**src/rtl/alu_pkg.sv**
```systemverilog
// Shared types and widths for the two-requester ALU arbiter.
package alu_pkg;

    localparam int unsigned DATA_WIDTH  = 16;
    localparam int unsigned ALUOP_WIDTH = 3;

    typedef enum logic [1:0] {
        ST_IDLE  = 2'd0,
        ST_ISSUE = 2'd1,
        ST_RESP  = 2'd2
    } state_t;

    // One ALU operation as presented by a requester.
    typedef struct packed {
        logic [DATA_WIDTH-1:0]  opA;
        logic [DATA_WIDTH-1:0]  RegData;
        logic [DATA_WIDTH-1:0]  immData;
        logic                   ALUsrc;
        logic [ALUOP_WIDTH-1:0] ALUop;
    } alu_req_t;

endpackage

```
**src/rtl/alu_arbiter_if.sv**
```systemverilog
// Requester, response and shared-ALU signals of the ALU arbiter.
interface alu_arbiter_if;
    import alu_pkg::*;

    logic                   req0_valid;
    logic                   req0_ready;
    logic [DATA_WIDTH-1:0]  req0_opA;
    logic [DATA_WIDTH-1:0]  req0_RegData;
    logic [DATA_WIDTH-1:0]  req0_immData;
    logic                   req0_ALUsrc;
    logic [ALUOP_WIDTH-1:0] req0_ALUop;

    logic                   req1_valid;
    logic                   req1_ready;
    logic [DATA_WIDTH-1:0]  req1_opA;
    logic [DATA_WIDTH-1:0]  req1_RegData;
    logic [DATA_WIDTH-1:0]  req1_immData;
    logic                   req1_ALUsrc;
    logic [ALUOP_WIDTH-1:0] req1_ALUop;

    logic                   resp0_valid;
    logic                   resp0_ready;
    logic                   resp1_valid;
    logic                   resp1_ready;
    logic [DATA_WIDTH-1:0]  resp_data;

    logic [DATA_WIDTH-1:0]  alu_opA;
    logic [DATA_WIDTH-1:0]  alu_RegData;
    logic [DATA_WIDTH-1:0]  alu_immData;
    logic                   alu_ALUsrc;
    logic [ALUOP_WIDTH-1:0] alu_ALUop;
    logic [DATA_WIDTH-1:0]  alu_result;

    modport slave (
        input  req0_valid, req0_opA, req0_RegData, req0_immData, req0_ALUsrc, req0_ALUop,
        input  req1_valid, req1_opA, req1_RegData, req1_immData, req1_ALUsrc, req1_ALUop,
        output req0_ready, req1_ready,
        output resp0_valid, resp1_valid, resp_data,
        input  resp0_ready, resp1_ready,
        output alu_opA, alu_RegData, alu_immData, alu_ALUsrc, alu_ALUop,
        input  alu_result
    );

    modport master (
        output req0_valid, req0_opA, req0_RegData, req0_immData, req0_ALUsrc, req0_ALUop,
        output req1_valid, req1_opA, req1_RegData, req1_immData, req1_ALUsrc, req1_ALUop,
        input  req0_ready, req1_ready,
        input  resp0_valid, resp1_valid, resp_data,
        output resp0_ready, resp1_ready,
        input  alu_opA, alu_RegData, alu_immData, alu_ALUsrc, alu_ALUop,
        output alu_result
    );

endinterface

```
**src/rtl/alu_arbiter_rr_arb2.sv**
```systemverilog
// Two-way winner select: sole valid requester wins, pointer breaks ties.
module rr_arb2 (
    input  logic [1:0] valid,
    input  logic       ptr,
    output logic [1:0] grant_c
);

    always_comb begin
        grant_c = 2'b00;
        case (valid)
            2'b01:   grant_c = 2'b01;
            2'b10:   grant_c = 2'b10;
            2'b11:   grant_c = ptr ? 2'b10 : 2'b01;
            default: grant_c = 2'b00;
        endcase
    end

endmodule

```
**src/rtl/alu_arbiter.sv**
```systemverilog
// Shares one external ALU between two requesters: accept, issue for one
// cycle, then hold the captured result until the granted requester takes it.
module alu_arbiter
    import alu_pkg::*;
(
    input  logic         clk,
    input  logic         rst,
    alu_arbiter_if.slave bus
);

    state_t     state;
    state_t     state_nxt;
    logic [1:0] req_valid;
    logic [1:0] grant;
    logic       ptr;
    logic       gnt_idx;
    logic       accept;
    logic       resp_done;

    alu_req_t   req0_f;
    alu_req_t   req1_f;
    alu_req_t   sel_f;
    alu_req_t   lat_f;
    alu_req_t   op_f;
    alu_req_t   alu_q;
    alu_req_t   alu_nxt;

    logic [1:0]            ready_c;
    logic [1:0]            respv_q;
    logic [1:0]            respv_nxt;
    logic [DATA_WIDTH-1:0] resp_data_q;

    assign req_valid = {bus.req1_valid, bus.req0_valid};

    assign req0_f = '{opA: bus.req0_opA, RegData: bus.req0_RegData,
                      immData: bus.req0_immData, ALUsrc: bus.req0_ALUsrc,
                      ALUop: bus.req0_ALUop};
    assign req1_f = '{opA: bus.req1_opA, RegData: bus.req1_RegData,
                      immData: bus.req1_immData, ALUsrc: bus.req1_ALUsrc,
                      ALUop: bus.req1_ALUop};
    assign sel_f  = grant[1] ? req1_f : req0_f;

    rr_arb2 u_rr_arb2 (
        .valid   (req_valid),
        .ptr     (ptr),
        .grant_c (grant)
    );

    // State register
    always_ff @(posedge clk) begin
        if (rst) begin
            state <= ST_IDLE;
        end else begin
            state <= state_nxt;
        end
    end

    // Next-state logic
    always_comb begin
        state_nxt = state;
        accept    = 1'b0;
        resp_done = 1'b0;
        case (state)
            ST_IDLE: begin
                accept = |grant;
                if (accept) state_nxt = ST_ISSUE;
            end
            ST_ISSUE: state_nxt = ST_RESP;
            ST_RESP: begin
                resp_done = gnt_idx ? bus.resp1_ready : bus.resp0_ready;
                if (resp_done) state_nxt = ST_IDLE;
            end
            default: state_nxt = ST_IDLE;
        endcase
    end

    // Output logic: ready is combinational, everything else is a next value
    always_comb begin
        ready_c   = 2'b00;
        op_f      = accept ? sel_f : lat_f;
        alu_nxt   = '0;
        respv_nxt = 2'b00;
        if (state == ST_IDLE && !rst) ready_c = grant;
        if (state_nxt == ST_ISSUE) alu_nxt = op_f;
        if (state_nxt == ST_RESP) respv_nxt[gnt_idx] = 1'b1;
    end

    // Latched request, pointer and registered outputs
    always_ff @(posedge clk) begin
        if (rst) begin
            lat_f       <= '0;
            gnt_idx     <= 1'b0;
            ptr         <= 1'b0;
            alu_q       <= '0;
            respv_q     <= 2'b00;
            resp_data_q <= '0;
        end else begin
            if (accept) begin
                lat_f   <= sel_f;
                gnt_idx <= grant[1];
            end
            if (resp_done) ptr <= ~gnt_idx;
            if (state == ST_ISSUE) resp_data_q <= bus.alu_result;
            alu_q   <= alu_nxt;
            respv_q <= respv_nxt;
        end
    end

    assign bus.req0_ready  = ready_c[0];
    assign bus.req1_ready  = ready_c[1];
    assign bus.resp0_valid = respv_q[0];
    assign bus.resp1_valid = respv_q[1];
    assign bus.resp_data   = resp_data_q;
    assign bus.alu_opA     = alu_q.opA;
    assign bus.alu_RegData = alu_q.RegData;
    assign bus.alu_immData = alu_q.immData;
    assign bus.alu_ALUsrc  = alu_q.ALUsrc;
    assign bus.alu_ALUop   = alu_q.ALUop;

endmodule

```
**src/flat_wrapper.sv**
```systemverilog
// flat-port wrapper written by rule: the top's interface ports become plain ports
module alu_arbiter_flat import alu_pkg::*;
  (clk, rst, bus_req0_valid, bus_req0_opA, bus_req0_RegData, bus_req0_immData, bus_req0_ALUsrc, bus_req0_ALUop, bus_req1_valid, bus_req1_opA, bus_req1_RegData, bus_req1_immData, bus_req1_ALUsrc, bus_req1_ALUop, bus_req0_ready, bus_req1_ready, bus_resp0_valid, bus_resp1_valid, bus_resp_data, bus_resp0_ready, bus_resp1_ready, bus_alu_opA, bus_alu_RegData, bus_alu_immData, bus_alu_ALUsrc, bus_alu_ALUop, bus_alu_result);
  alu_arbiter_if bus_i ();
  input  logic clk;
  input  logic rst;
  input wire logic [$bits(bus_i.req0_valid)-1:0] bus_req0_valid;
  input wire logic [$bits(bus_i.req0_opA)-1:0] bus_req0_opA;
  input wire logic [$bits(bus_i.req0_RegData)-1:0] bus_req0_RegData;
  input wire logic [$bits(bus_i.req0_immData)-1:0] bus_req0_immData;
  input wire logic [$bits(bus_i.req0_ALUsrc)-1:0] bus_req0_ALUsrc;
  input wire logic [$bits(bus_i.req0_ALUop)-1:0] bus_req0_ALUop;
  input wire logic [$bits(bus_i.req1_valid)-1:0] bus_req1_valid;
  input wire logic [$bits(bus_i.req1_opA)-1:0] bus_req1_opA;
  input wire logic [$bits(bus_i.req1_RegData)-1:0] bus_req1_RegData;
  input wire logic [$bits(bus_i.req1_immData)-1:0] bus_req1_immData;
  input wire logic [$bits(bus_i.req1_ALUsrc)-1:0] bus_req1_ALUsrc;
  input wire logic [$bits(bus_i.req1_ALUop)-1:0] bus_req1_ALUop;
  output wire logic [$bits(bus_i.req0_ready)-1:0] bus_req0_ready;
  output wire logic [$bits(bus_i.req1_ready)-1:0] bus_req1_ready;
  output wire logic [$bits(bus_i.resp0_valid)-1:0] bus_resp0_valid;
  output wire logic [$bits(bus_i.resp1_valid)-1:0] bus_resp1_valid;
  output wire logic [$bits(bus_i.resp_data)-1:0] bus_resp_data;
  input wire logic [$bits(bus_i.resp0_ready)-1:0] bus_resp0_ready;
  input wire logic [$bits(bus_i.resp1_ready)-1:0] bus_resp1_ready;
  output wire logic [$bits(bus_i.alu_opA)-1:0] bus_alu_opA;
  output wire logic [$bits(bus_i.alu_RegData)-1:0] bus_alu_RegData;
  output wire logic [$bits(bus_i.alu_immData)-1:0] bus_alu_immData;
  output wire logic [$bits(bus_i.alu_ALUsrc)-1:0] bus_alu_ALUsrc;
  output wire logic [$bits(bus_i.alu_ALUop)-1:0] bus_alu_ALUop;
  input wire logic [$bits(bus_i.alu_result)-1:0] bus_alu_result;
  assign bus_i.req0_valid = bus_req0_valid;
  assign bus_i.req0_opA = bus_req0_opA;
  assign bus_i.req0_RegData = bus_req0_RegData;
  assign bus_i.req0_immData = bus_req0_immData;
  assign bus_i.req0_ALUsrc = bus_req0_ALUsrc;
  assign bus_i.req0_ALUop = bus_req0_ALUop;
  assign bus_i.req1_valid = bus_req1_valid;
  assign bus_i.req1_opA = bus_req1_opA;
  assign bus_i.req1_RegData = bus_req1_RegData;
  assign bus_i.req1_immData = bus_req1_immData;
  assign bus_i.req1_ALUsrc = bus_req1_ALUsrc;
  assign bus_i.req1_ALUop = bus_req1_ALUop;
  assign bus_req0_ready = bus_i.req0_ready;
  assign bus_req1_ready = bus_i.req1_ready;
  assign bus_resp0_valid = bus_i.resp0_valid;
  assign bus_resp1_valid = bus_i.resp1_valid;
  assign bus_resp_data = bus_i.resp_data;
  assign bus_i.resp0_ready = bus_resp0_ready;
  assign bus_i.resp1_ready = bus_resp1_ready;
  assign bus_alu_opA = bus_i.alu_opA;
  assign bus_alu_RegData = bus_i.alu_RegData;
  assign bus_alu_immData = bus_i.alu_immData;
  assign bus_alu_ALUsrc = bus_i.alu_ALUsrc;
  assign bus_alu_ALUop = bus_i.alu_ALUop;
  assign bus_i.alu_result = bus_alu_result;
  alu_arbiter u_core (.clk(clk), .rst(rst), .bus(bus_i));
endmodule
```
**config.mk**
```make
export PLATFORM = asap7
export DESIGN_NAME = alu_arbiter_flat
export DESIGN_NICKNAME = d
export VERILOG_FILES = /design/src/rtl/alu_pkg.sv /design/src/rtl/alu_arbiter_if.sv /design/src/rtl/alu_arbiter_rr_arb2.sv /design/src/rtl/alu_arbiter.sv /design/src/flat_wrapper.sv
export SDC_FILE = /design/constraint.sdc
export NUM_CORES = 1
export LEC_CHECK = 0
export BUFFER_PORTS_ARGS = -buffer_cell BUFx3_ASAP7_75t_R
export CAP_MARGIN = 20
export CORE_ASPECT_RATIO = 1.75
export CORE_MARGIN = 2.5
export CORE_UTILIZATION = 46
export CORNER = BC
export DETAILED_ROUTE_END_ITERATION = 10
export GPL_ROUTABILITY_DRIVEN = 0
export PLACE_DENSITY = 0.8
export RECOVER_POWER = 25
export SKIP_LAST_GASP = 1
export SYNTH_ARGS = -nofsm -noshare
export SYNTH_HDL_FRONTEND = slang
export SYNTH_SLANG_ARGS = --single-unit
```
**constraint.sdc**
```tcl
# times in ps, capacitances in fF
create_clock -name clk -period 212 [get_ports clk]
set_input_delay 42.4 -clock clk [delete_from_list [all_inputs] [get_ports clk]]
set_output_delay 42.4 -clock clk [all_outputs]
set_load 2 [all_outputs]
```
Word level (Yosys, flattened, before mapping):

Cells that the tools add are included.

* word-level logic and storage cells: 47
* output and inout port bits: 72
* input port bits: 126
* bits in registers: 126

* reductions and logical operators: 7
* multiplexer cells: 13
* bitwise gates (word level): 3
* $lt $le $gt $ge: 2
* equality and inequality tests: 7

Operator list (number)
* $mux 52: 2
* $pmux 2 s3: 2
* $eq 2x2->1 const B: 4
* $mux 2: 4
* $eq 2x1->1 const B: 3
* $reduce_or 2->1: 3
* $mux 1: 4
* $not 1->1: 3
* $logic_and 1x1->1: 2
* $logic_not 2->1: 1
* $lt 1x2->1 const B: 1
* $demux 1 s1: 1
* $ge 1x1->1 const B: 1
* $logic_not 1->1: 1

Logic depth before layout (Yosys ltp):

Gate-level depths: netlist (run 1).

* depth in word-level cells: 8
* gate-level depth with buffers: 7
* depth with buffers taken out: 4

Modules after synthesis:

From an unflattened synthesis (run 1), not the netlist that was laid out.

* cell total of the unflattened synthesis: 452
* area, all modules: 51.278 sq um

By module, submodules not included
* alu_arbiter: sequential area each 21.578 sq um, cells each 449, times used 1, area an instance 51.001 sq um
* rr_arb2: sequential area each 0.000 sq um, cells each 3, times used 1, area an instance 0.277 sq um

Least setup slack after synthesis (run 1):

No wires, ideal clock.

* kind: input to register
* from: input rst
* to: register u_core.alu_q (netlist bit u_core.bus.alu_ALUop[0])
* arrival: 154.2 ps
* setup slack: 42.8 ps
* stages: 7
* required time: 197.0 ps
* setup time: 15.0 ps
* buffers on the path: 3
* cells stage by stage: BUFx3 -> INVx2 -> AND3x1 -> OA21x2 -> BUFx6f -> BUFx3 -> OA21x2

* longest elaborated chain between the ends: 1

RTL lines
* from (decl): line flat_wrapper.sv:6 `input logic rst;`
* $reduce_or 2->1 (no line)
* to (signal assigned): line alu_arbiter.sv:104 `alu_q <= alu_nxt;`
* to (decl): line alu_arbiter.sv:25 `alu_req_t alu_q;`

Every way passes these cells.
A chain may end at the register's enable or synchronous reset.

Final worst setup path (run 1):

* from: register u_core.ptr
* to: output bus_req1_ready

* longest elaborated chain between the ends: 3

RTL lines
* from (decl): line alu_arbiter.sv:15 `logic ptr;`
* from (signal assigned): line alu_arbiter.sv:102 `if (resp_done) ptr <= ~gnt_idx;`
* $mux 2: line alu_arbiter_rr_arb2.sv:13 `2'b11: grant_c = ptr ? 2'b10 : 2'b01;`
* $pmux 2 s3: line alu_arbiter_rr_arb2.sv:10 `case (valid)`
* $mux 2: line alu_arbiter.sv:83 `if (state == ST_IDLE && !rst) ready_c = grant;`
* to (decl): line flat_wrapper.sv:20 `output wire logic [$bits(bus_i.req1_ready)-1:0] bus_req1_ready;`

Every way passes these cells.

==> out/qor.yml, run 1 <==
yosys.area_share.simple: 0.2196
port_buffers: 197
totalWireLength_mm: 1.504
worstHoldEndpoint: "u_core.ptr"
start_kind: "flop"
multi_input_area_sq_um: 20.03
stdcell_area_sq_um: 67.62
dp.cells: 668
power.leakage_nw: 45.91
async_flop_share: 0
synth_area_leaders: "DFFHQNx1 (45%), OA21x2 (11%), AND2x2 (9.8%)"
n_fill_cell: 591
drive_gt1_frac: 0.6058
dr_wl_m3_um: 612
remaining_drc_errors: 0
rr_endpoint: "u_core.respv_q[0]"
clk_pin_slew_worst_paths_ps: 16
syn_nets: 522
ys_top_cells_by_count: "DFFHQNx1 (74), INVx1 (73), AND2x2 (54), OA21x2 (54), AND3x1 (53)"
io_pins: 198
clk_path_buf_depth: 2
syn-cell-area_sq_um: 48.33
antenna_left: 0
finalNetCount: 707
syn_to_final_growth_pct: 39.91
synth_comb_area_leader: "simple AND/OR/NAND/NOR gates"
chipHeight_um: 18.56
firstDrtPassIters: 4
fmax_mhz: 4887
yosysSeqAreaShare: 0.4465
insertion_delay_ps: 46
power.density_mw_per_mm2: 20230
dp_hpwl_mm: 1.286
r2r_start: "u_core.state[1]"
hold_path_depth: 2
period_share: 0.9652
cts_tree: "built"
rrSetupSlack_ps: 45
syn-instance-count: 396
fin_util: 0.6666
arrival_ps: 162
cts.sinks: 74
power_mw: 1.368
ys_seq_elements: 74
regArea_sq_um: 21.58
cts_hold_buf: 0
crit_required_ps: 170
drt_iter0_drc: 160
rsz0062_at_grt: "no"
synth_compound_area_frac: 0.1949
placed_cell_area_sq_um: 66.25
status: "complete, no violations"
grt_overflow: 0
drv_slew: 0
start_util: 0.4764
synth_adder_area_share: 0
htreeDepth: 3
finalSetupViolCount: 0
m2Wirelength_um: 396
ir_drop_v: 0.004755
core_sq_um: 101.4
netlist.top_cell.by_area: "DFFHQNx1"
yosysMostFrequentCell: "DFFHQNx1"
synth_top_area_frac: 0.4465
wire_per_inst_um: 2.199
die-area_sq_um: 236.6
num_rows: 49
vias: 3994
post-cts-setup-buffers: 0
wl_m4_um: 222
grt_start_max_net_pins: 30
fin_crit_ps: 204.6
hold_start: "rst"
cts_root_buffer: "BUFx4"
numCtsBuffers: 9
vias_per_cell: 5.839
crit_type: "reg2out"
ys.flop_type: "DFFHQNx1"
synth_area_per_cell_sq_um: 0.1221
finalHoldViolations: 0
grt_pass1_vias: 4028
reg2reg_depth: 4
final_cells: 684
grt_pass1_wl_mm: 2.194
crit_fanout: 4
yosys_warnings: 1
worst_slew_pin_slew_ps: 80.96
fin_tns_setup_ps: 0
post_cts_resized: 0
synth.distinct_cells: 20
min_path_type: "in2reg"
cp-end-kind: "output pin"
max_cap_violations: 0
max_slew_margin: 0.7470
fin_skew_ps: 2.317
diodes: 0
grt_usage: 0.07587
dieWidth_um: 12.75
synth-xor-area-share: 0
## area by class of cell
type                    instances  area share
repair buffers                209      0.2648
well taps                      98     0.04226
multi-input cells             211      0.2962
inverters                      76     0.04981
clock buffers                  16     0.02781
flip-flops and latches         74      0.3191
## sequential cells by signal, indices dropped and copies added, names as in the netlist
name / cells
u_core.bus.alu_RegData: 16
u_core.bus.alu_immData: 16
u_core.bus.alu_opA: 16
u_core.bus.resp_data: 16
u_core.bus.alu_ALUop: 3
u_core.respv_q: 2
u_core.state: 2
u_core.bus.alu_ALUsrc: 1
u_core.gnt_idx: 1
u_core.ptr: 1
## worst max-delay path by stage
| stage | startpoint | end | slack, ps |
|---|---|---|---|
| after global routing | u_core.ptr | bus_req1_ready | 0.2 |
| after detailed placement | rst | u_core.bus.alu_RegData[4] | 30 |
| after CTS | u_core.ptr | bus_req1_ready | 5 |
| final | u_core.ptr | bus_req1_ready | 7 |
| after global placement | rst | u_core.bus.alu_RegData[10] | 31 |
| after floorplan | rst | u_core.bus.alu_ALUop[0] | 43 |
## per-stage QoR
step / worst slack (ps) / hold WS (ps)
global placement: 31.16 / 50.20
CTS: 5.304 / 5.956
global route: 0.1865 / 5.096
detailed placement: 30.13 / 51.06
finish: 7.375 / 7.918
floorplan: 42.79 / 49.07
## critical path: stages (launching register included)
cell	delay, ps
DFFHQNx1	50
NAND2x2	19
AND2x2	19
AND2x2	14
BUFx3	13
## kinds of logic (layout without fill, tap and decap cells)
family | Yosys count | after routing
compound gates | 92 | 92
flops | 74 | 74
buf+inv | 111 | 301
simple gates | 119 | 119
## power breakdown
| part | switching, mW | leakage (nW) | internal (mW) | total, mW |
|---|---|---|---|---|
| combinational | 0.158 | 32.4 | 0.218 | 0.376 |
| clock | 0.177 | 1.49 | 0.210 | 0.387 |
| sequential | 0.0167 | 12.0 | 0.589 | 0.606 |
| total | 0.351 | 45.9 | 1.02 | 1.37 |
## cells in the final DEF (no fill, tap or decap)
master | netlist | layout
INVx3 | 1 | 1
NAND2x1 | 5 | 5
AO21x1 | 18 | 18
OAI21x1 | 1 | 1
AND2x2 | 54 | 54
BUFx6f | 4 | 2
INVx2 | 2 | 1
NOR2x1 | 3 | 3
BUFx2 | 23 | 36
OR3x1 | 1 | 1
OA21x2 | 54 | 54
BUFx3 | 5 | 173
OA211x2 | 19 | 19
DFFHQNx1 | 74 | 74
BUFx4 | 0 | 9
INVx1 | 73 | 74
AND3x1 | 53 | 53
BUFx4f | 1 | 3
NOR3x1 | 2 | 2
NAND2x2 | 1 | 1
BUFx12 | 0 | 2
## routing by layer
metal,global-route usage,vias to the layer above,part of all wire
M7,0,-,0
M3,0.1360,315,0.41
M4,0.05207,132,0.15
M1,-,1617,-
M6,0,0,0
M5,0.08261,2,0.18
M2,0.1105,1928,0.26
No activity file was read; power rests on OpenSTA's default activity.
==> run 2, diff against run 1 <==
--- a/constraint.sdc
+++ b/constraint.sdc
@@ -4,2 +4,2 @@
 set_output_delay 42.4 -clock clk [all_outputs]
-set_load 2 [all_outputs]
+set_load 5 [all_outputs]
==> out/qor.yml, run 2 (same netlist as run 1, synthesis figures left out) <==
status: "complete, no violations"  # unchanged
slowest_stage: "DFFHQNx2"  # was DFFHQNx1
vias: 3960  # was 3994
fmax_mhz: 4804  # was 4887 MHz
final_common_cell: "BUFx3"  # unchanged
slowest_delay_ps: 51  # was 50 ps
path_cells: "NAND2x2 > AND2x2 > AND2x2 > BUFx3"  # unchanged
die-area_sq_um: 236.6  # unchanged
fin_skew_ps: 2.858  # was 2.317 ps
start_util: 0.4764  # unchanged
cp_common_cell: "AND2x2"  # unchanged
dp.cells: 667  # was 668
power_mw: 1.404  # was 1.368 mW
totalWireLength_mm: 1.488  # was 1.504 mm
wl_m4_um: 224  # was 222 um
grt_pass1_wl_mm: 2.180  # was 2.194 mm
cts_hold_buf: 0  # unchanged
cts_tree: "built"  # unchanged
clk_pin_slew_worst_paths_ps: 18  # was 16 ps
power.density_mw_per_mm2: 20760  # was 20230 mW/mm^2
layout_common_cells: "BUFx3 (197), INVx1 (73), DFFHQNx1 (72), AND2x2 (54), OA21x2 (54)"  # was BUFx3 (173), INVx1 (74), DFFHQNx1 (74), AND2x2 (54), OA21x2 (54)
remaining_drc_errors: 0  # unchanged
crit_type: "reg2out"  # unchanged
dr_wl_m3_um: 566  # was 612 um
vias_per_cell: 5.815  # was 5.839
fin_tns_setup_ps: 0  # unchanged
rsz0062_at_grt: "yes"  # was no
numCtsBuffers: 9  # unchanged
min_path_type: "in2reg"  # unchanged
num_rows: 49  # unchanged
diodes: 0  # unchanged
ir_drop_v: 0.005699  # was 0.004755 V
start_kind: "flop"  # unchanged
m2Wirelength_um: 396  # unchanged
crit_required_ps: 170  # about the same
finalSetupViolCount: 0  # unchanged
htreeDepth: 3  # unchanged
port_buffers: 197  # unchanged
power.leakage_nw: 46.37  # was 45.91 nW
io_pins: 198  # unchanged
insertion_delay_ps: 46  # about the same
finalHoldViolations: 0  # unchanged
drv_slew: 0  # unchanged
dieWidth_um: 12.75  # unchanged
cp-end-kind: "output pin"  # unchanged
rrSetupSlack_ps: 35  # was 45 ps
final_cells: 681  # was 684
hold_ws_ps: 9.072  # was 7.918 ps
max_slew_margin: 0.7251  # was 0.7470
cts_root_buffer: "BUFx4"  # unchanged
core_sq_um: 101.4  # unchanged
cp_top_family: "flip-flops"  # was simple AND/OR/NAND/NOR gates
clk_path_buf_depth: 2  # unchanged
chipHeight_um: 18.56  # unchanged
grt_start_max_net_pins: 32  # was 30
crit_buf_inv: 1  # unchanged
drt_iter0_drc: 178  # was 160
wire_per_inst_um: 2.185  # was 2.199 um
firstDrtPassIters: 2  # was 4
grt_pass1_vias: 4022  # was 4028
arrival_ps: 166  # was 162 ps
dp_hpwl_mm: 1.258  # was 1.286 mm
drive_gt1_frac: 0.6089  # was 0.6058
grt_overflow: 0  # unchanged
post-cts-setup-buffers: 0  # unchanged
crit_fanout: 4  # unchanged
cts.sinks: 74  # unchanged
finalNetCount: 706  # was 707
syn_to_final_growth_pct: 39.97  # was 39.91%
worst_slew_pin_slew_ps: 87.97  # was 80.96 ps
max_cap_violations: 0  # unchanged
grt_usage: 0.07522  # was 0.07587
fin_crit_ps: 208.2  # was 204.6 ps
antenna_left: 0  # unchanged
period_share: 0.9819  # was 0.9652
## run 2: cell types whose count changed in the layout (fill, tap and decap cells not counted), sizes merged
cell and change:
BUF -4, INV +1
## run 2: power by group
group | internal [mW] | switching, mW
Combinational | 0.223 | 0.201
Clock | 0.195 | 0.179
Sequential | 0.589 | 0.0170
## run 2: final cells by class
class	instances	area, sq um
Fill cell	590	33.80
Sequential cell	74	21.61
Multi-Input combinational cell	211	20.03
Timing Repair Buffer	208	18.04
Inverter	76	3.383
Tap cell	98	2.858
Clock buffer	13	1.662
Clock inverter	1	0.07290
## run 2: worst register-to-register path, stage by stage (launching register included)
cell      delay [ps]
DFFHQNx2          50
AND3x1            26
OA21x2            18
BUFx2             41
OA21x2            35
## run 2: metrics by stage
stage               utilization  instance area, sq um  worst slack [ps]
floorplan                     -                 48.33             39.61
global route             0.6669                 67.65            -1.657
finish                   0.6669                 67.65             3.844
CTS                      0.6687                 67.84            0.9391
global placement         0.6516                 66.11             40.11
detailed placement       0.6516                 66.11             39.58
## run 2: worst paths after layout
path                                      start                        end  cells past startpoint
worst max-delay path                 u_core.ptr             bus_req1_ready                      4
worst max register to register  u_core.state[1]  u_core.bus.alu_RegData[1]                      4
worst min register to register   u_core.gnt_idx          u_core.respv_q[1]                      1
worst min-delay path                        rst          u_core.respv_q[0]                      2
## run 2: per-layer routing
metal | global-route usage | part of all wire | vias up
M1 | - | - | 1613
M2 | 0.1127 | 0.27 | 1901
M3 | 0.1219 | 0.38 | 301
M4 | 0.05340 | 0.15 | 143
M5 | 0.09385 | 0.20 | 2
M6 | 0 | 0 | 0
M7 | 0 | 0 | -
## run 2: repair_timing
action | in CTS | in global routing
setup endpoints to repair | 0 | 2
resized for setup | 0 | 2
endpoints found under the hold margin | 0 | 0
==> run 3, diff against run 2 <==
- PLACE_DENSITY: 0.8 -> 0.92
==> out/qor.yml, run 3 (same netlist as run 1, synthesis figures left out) <==
power.leakage_nw: 46.62  # was 46.37 nW
fin_crit_ps: 201.6  # was 208.2 ps
final_common_cell: "BUFx3"  # unchanged
totalWireLength_mm: 1.497  # was 1.488 mm
path_cells: "NAND2x2 > AND2x2 > AND2x2 > BUFx3"  # unchanged
dp_hpwl_mm: 1.299  # was 1.258 mm
finalNetCount: 707  # was 706
vias: 3956  # was 3960
htreeDepth: 3  # unchanged
cts_hold_buf: 0  # unchanged
drv_slew: 0  # unchanged
syn_to_final_growth_pct: 41.02  # was 39.97%
cp_common_cell: "AND2x2"  # unchanged
slowest_stage: "DFFHQNx2"  # unchanged
drive_gt1_frac: 0.6075  # was 0.6089
max_slew_margin: 0.6997  # was 0.7251
clk_pin_slew_worst_paths_ps: 18  # about the same
crit_type: "reg2out"  # unchanged
status: "complete, no violations"  # unchanged
placed_cell_area_sq_um: 66.11  # unchanged
rsz0062_at_grt: "no"  # was yes
cts_root_buffer: "BUFx4"  # unchanged
wire_per_inst_um: 2.189  # was 2.185 um
io_pins: 198  # unchanged
fin_tns_setup_ps: 0  # unchanged
start_util: 0.4764  # unchanged
grt_pass1_vias: 4111  # was 4022
grt_start_max_net_pins: 29  # was 32
period_share: 0.9510  # was 0.9819
crit_buf_inv: 1  # unchanged
grt_pass1_wl_mm: 2.220  # was 2.180 mm
min_path_type: "in2reg"  # unchanged
vias_per_cell: 5.784  # was 5.815
numCtsBuffers: 9  # unchanged
diodes: 0  # unchanged
slowest_delay_ps: 52  # was 51 ps
fin_skew_ps: 2.874  # was 2.858 ps
chipHeight_um: 18.56  # unchanged
clk_path_buf_depth: 2  # unchanged
worst_slew_pin_slew_ps: 96.10  # was 87.97 ps
remaining_drc_errors: 0  # unchanged
max_cap_violations: 0  # unchanged
power.density_mw_per_mm2: 22150  # was 20760 mW/mm^2
rrSetupSlack_ps: 35  # about the same
layout_common_cells: "BUFx3 (176), INVx1 (74), DFFHQNx1 (73), AND2x2 (54), OA21x2 (54)"  # was BUFx3 (197), INVx1 (73), DFFHQNx1 (72), AND2x2 (54), OA21x2 (54)
grt_usage: 0.07576  # was 0.07522
num_rows: 49  # unchanged
firstDrtPassIters: 4  # was 2
die-area_sq_um: 236.6  # unchanged
crit_required_ps: 170  # about the same
cp_top_family: "flip-flops"  # unchanged
core_sq_um: 101.4  # unchanged
dieWidth_um: 12.75  # unchanged
cts.sinks: 74  # unchanged
finalHoldViolations: 0  # unchanged
fmax_mhz: 4960  # was 4804 MHz
cts_tree: "built"  # unchanged
crit_fanout: 4  # unchanged
cp-end-kind: "output pin"  # unchanged
start_kind: "flop"  # unchanged
grt_overflow: 0  # unchanged
antenna_left: 0  # unchanged
port_buffers: 197  # unchanged
insertion_delay_ps: 46  # about the same
finalSetupViolCount: 0  # unchanged
ir_drop_v: 0.006312  # was 0.005699 V
stdcell_area_sq_um: 68.16  # was 67.65 sq um
arrival_ps: 159  # was 166 ps
drt_iter0_drc: 94  # was 178
## run 3: where the power goes
group          leakage, nW  internal [mW]  switching (mW)  total [mW]
logic                 32.4          0.220           0.202       0.422
clock network         2.15          0.298           0.184       0.483
registers             12.1          0.589          0.0164       0.605
total                 46.6           1.11           0.403        1.51
## run 3: timing repair
item	CTS	global route
endpoints found under the hold margin	0	0
gates resized for setup	0	1
setup buffers	0	1
setup endpoints to repair	0	1
## run 3: per-stage QoR
step	instances	hold slack (ps)	utilization	worst slack (ps)	power [mW]
final	684	7.821	0.6719	10.39	1.510
after global routing	684	6.067	0.6719	3.738	1.545
after global placement	667	48.93	0.6516	32.16	1.049
after CTS	683	6.365	0.6756	0.06652	1.523
after floorplan	396	49.07	-	39.61	0.9233
after detailed placement	667	49.61	0.6516	30.87	1.054
## run 3: worst paths after layout
path,from,end,cells past startpoint
max reg2reg,u_core.state[0],u_core.bus.resp_data[5],4
min,rst,u_core.respv_q[1],2
min reg2reg,u_core.gnt_idx,u_core.respv_q[1],1
max,u_core.ptr,bus_req1_ready,4
## run 3: cell type report
| type | instances | area [sq um] |
|---|---|---|
| clock inverter | 1 | 0.07290 |
| tap | 98 | 2.858 |
| fill | 527 | 33.29 |
| clock buffer | 15 | 2.362 |
| inverter | 76 | 3.368 |
| sequential | 74 | 21.59 |
| timing repair buffer | 209 | 17.88 |
| multi-input combinational | 211 | 20.03 |
## run 3: per-layer routing
metal | routed length [um] | vias to the layer above | GRT usage
M1 | - | 1617 | -
M2 | 395 | 1906 | 0.1113
M3 | 646 | 295 | 0.1426
M4 | 217 | 136 | 0.05290
M5 | 238 | 2 | 0.07136
M6 | 0 | 0 | 0
M7 | 0 | - | 0
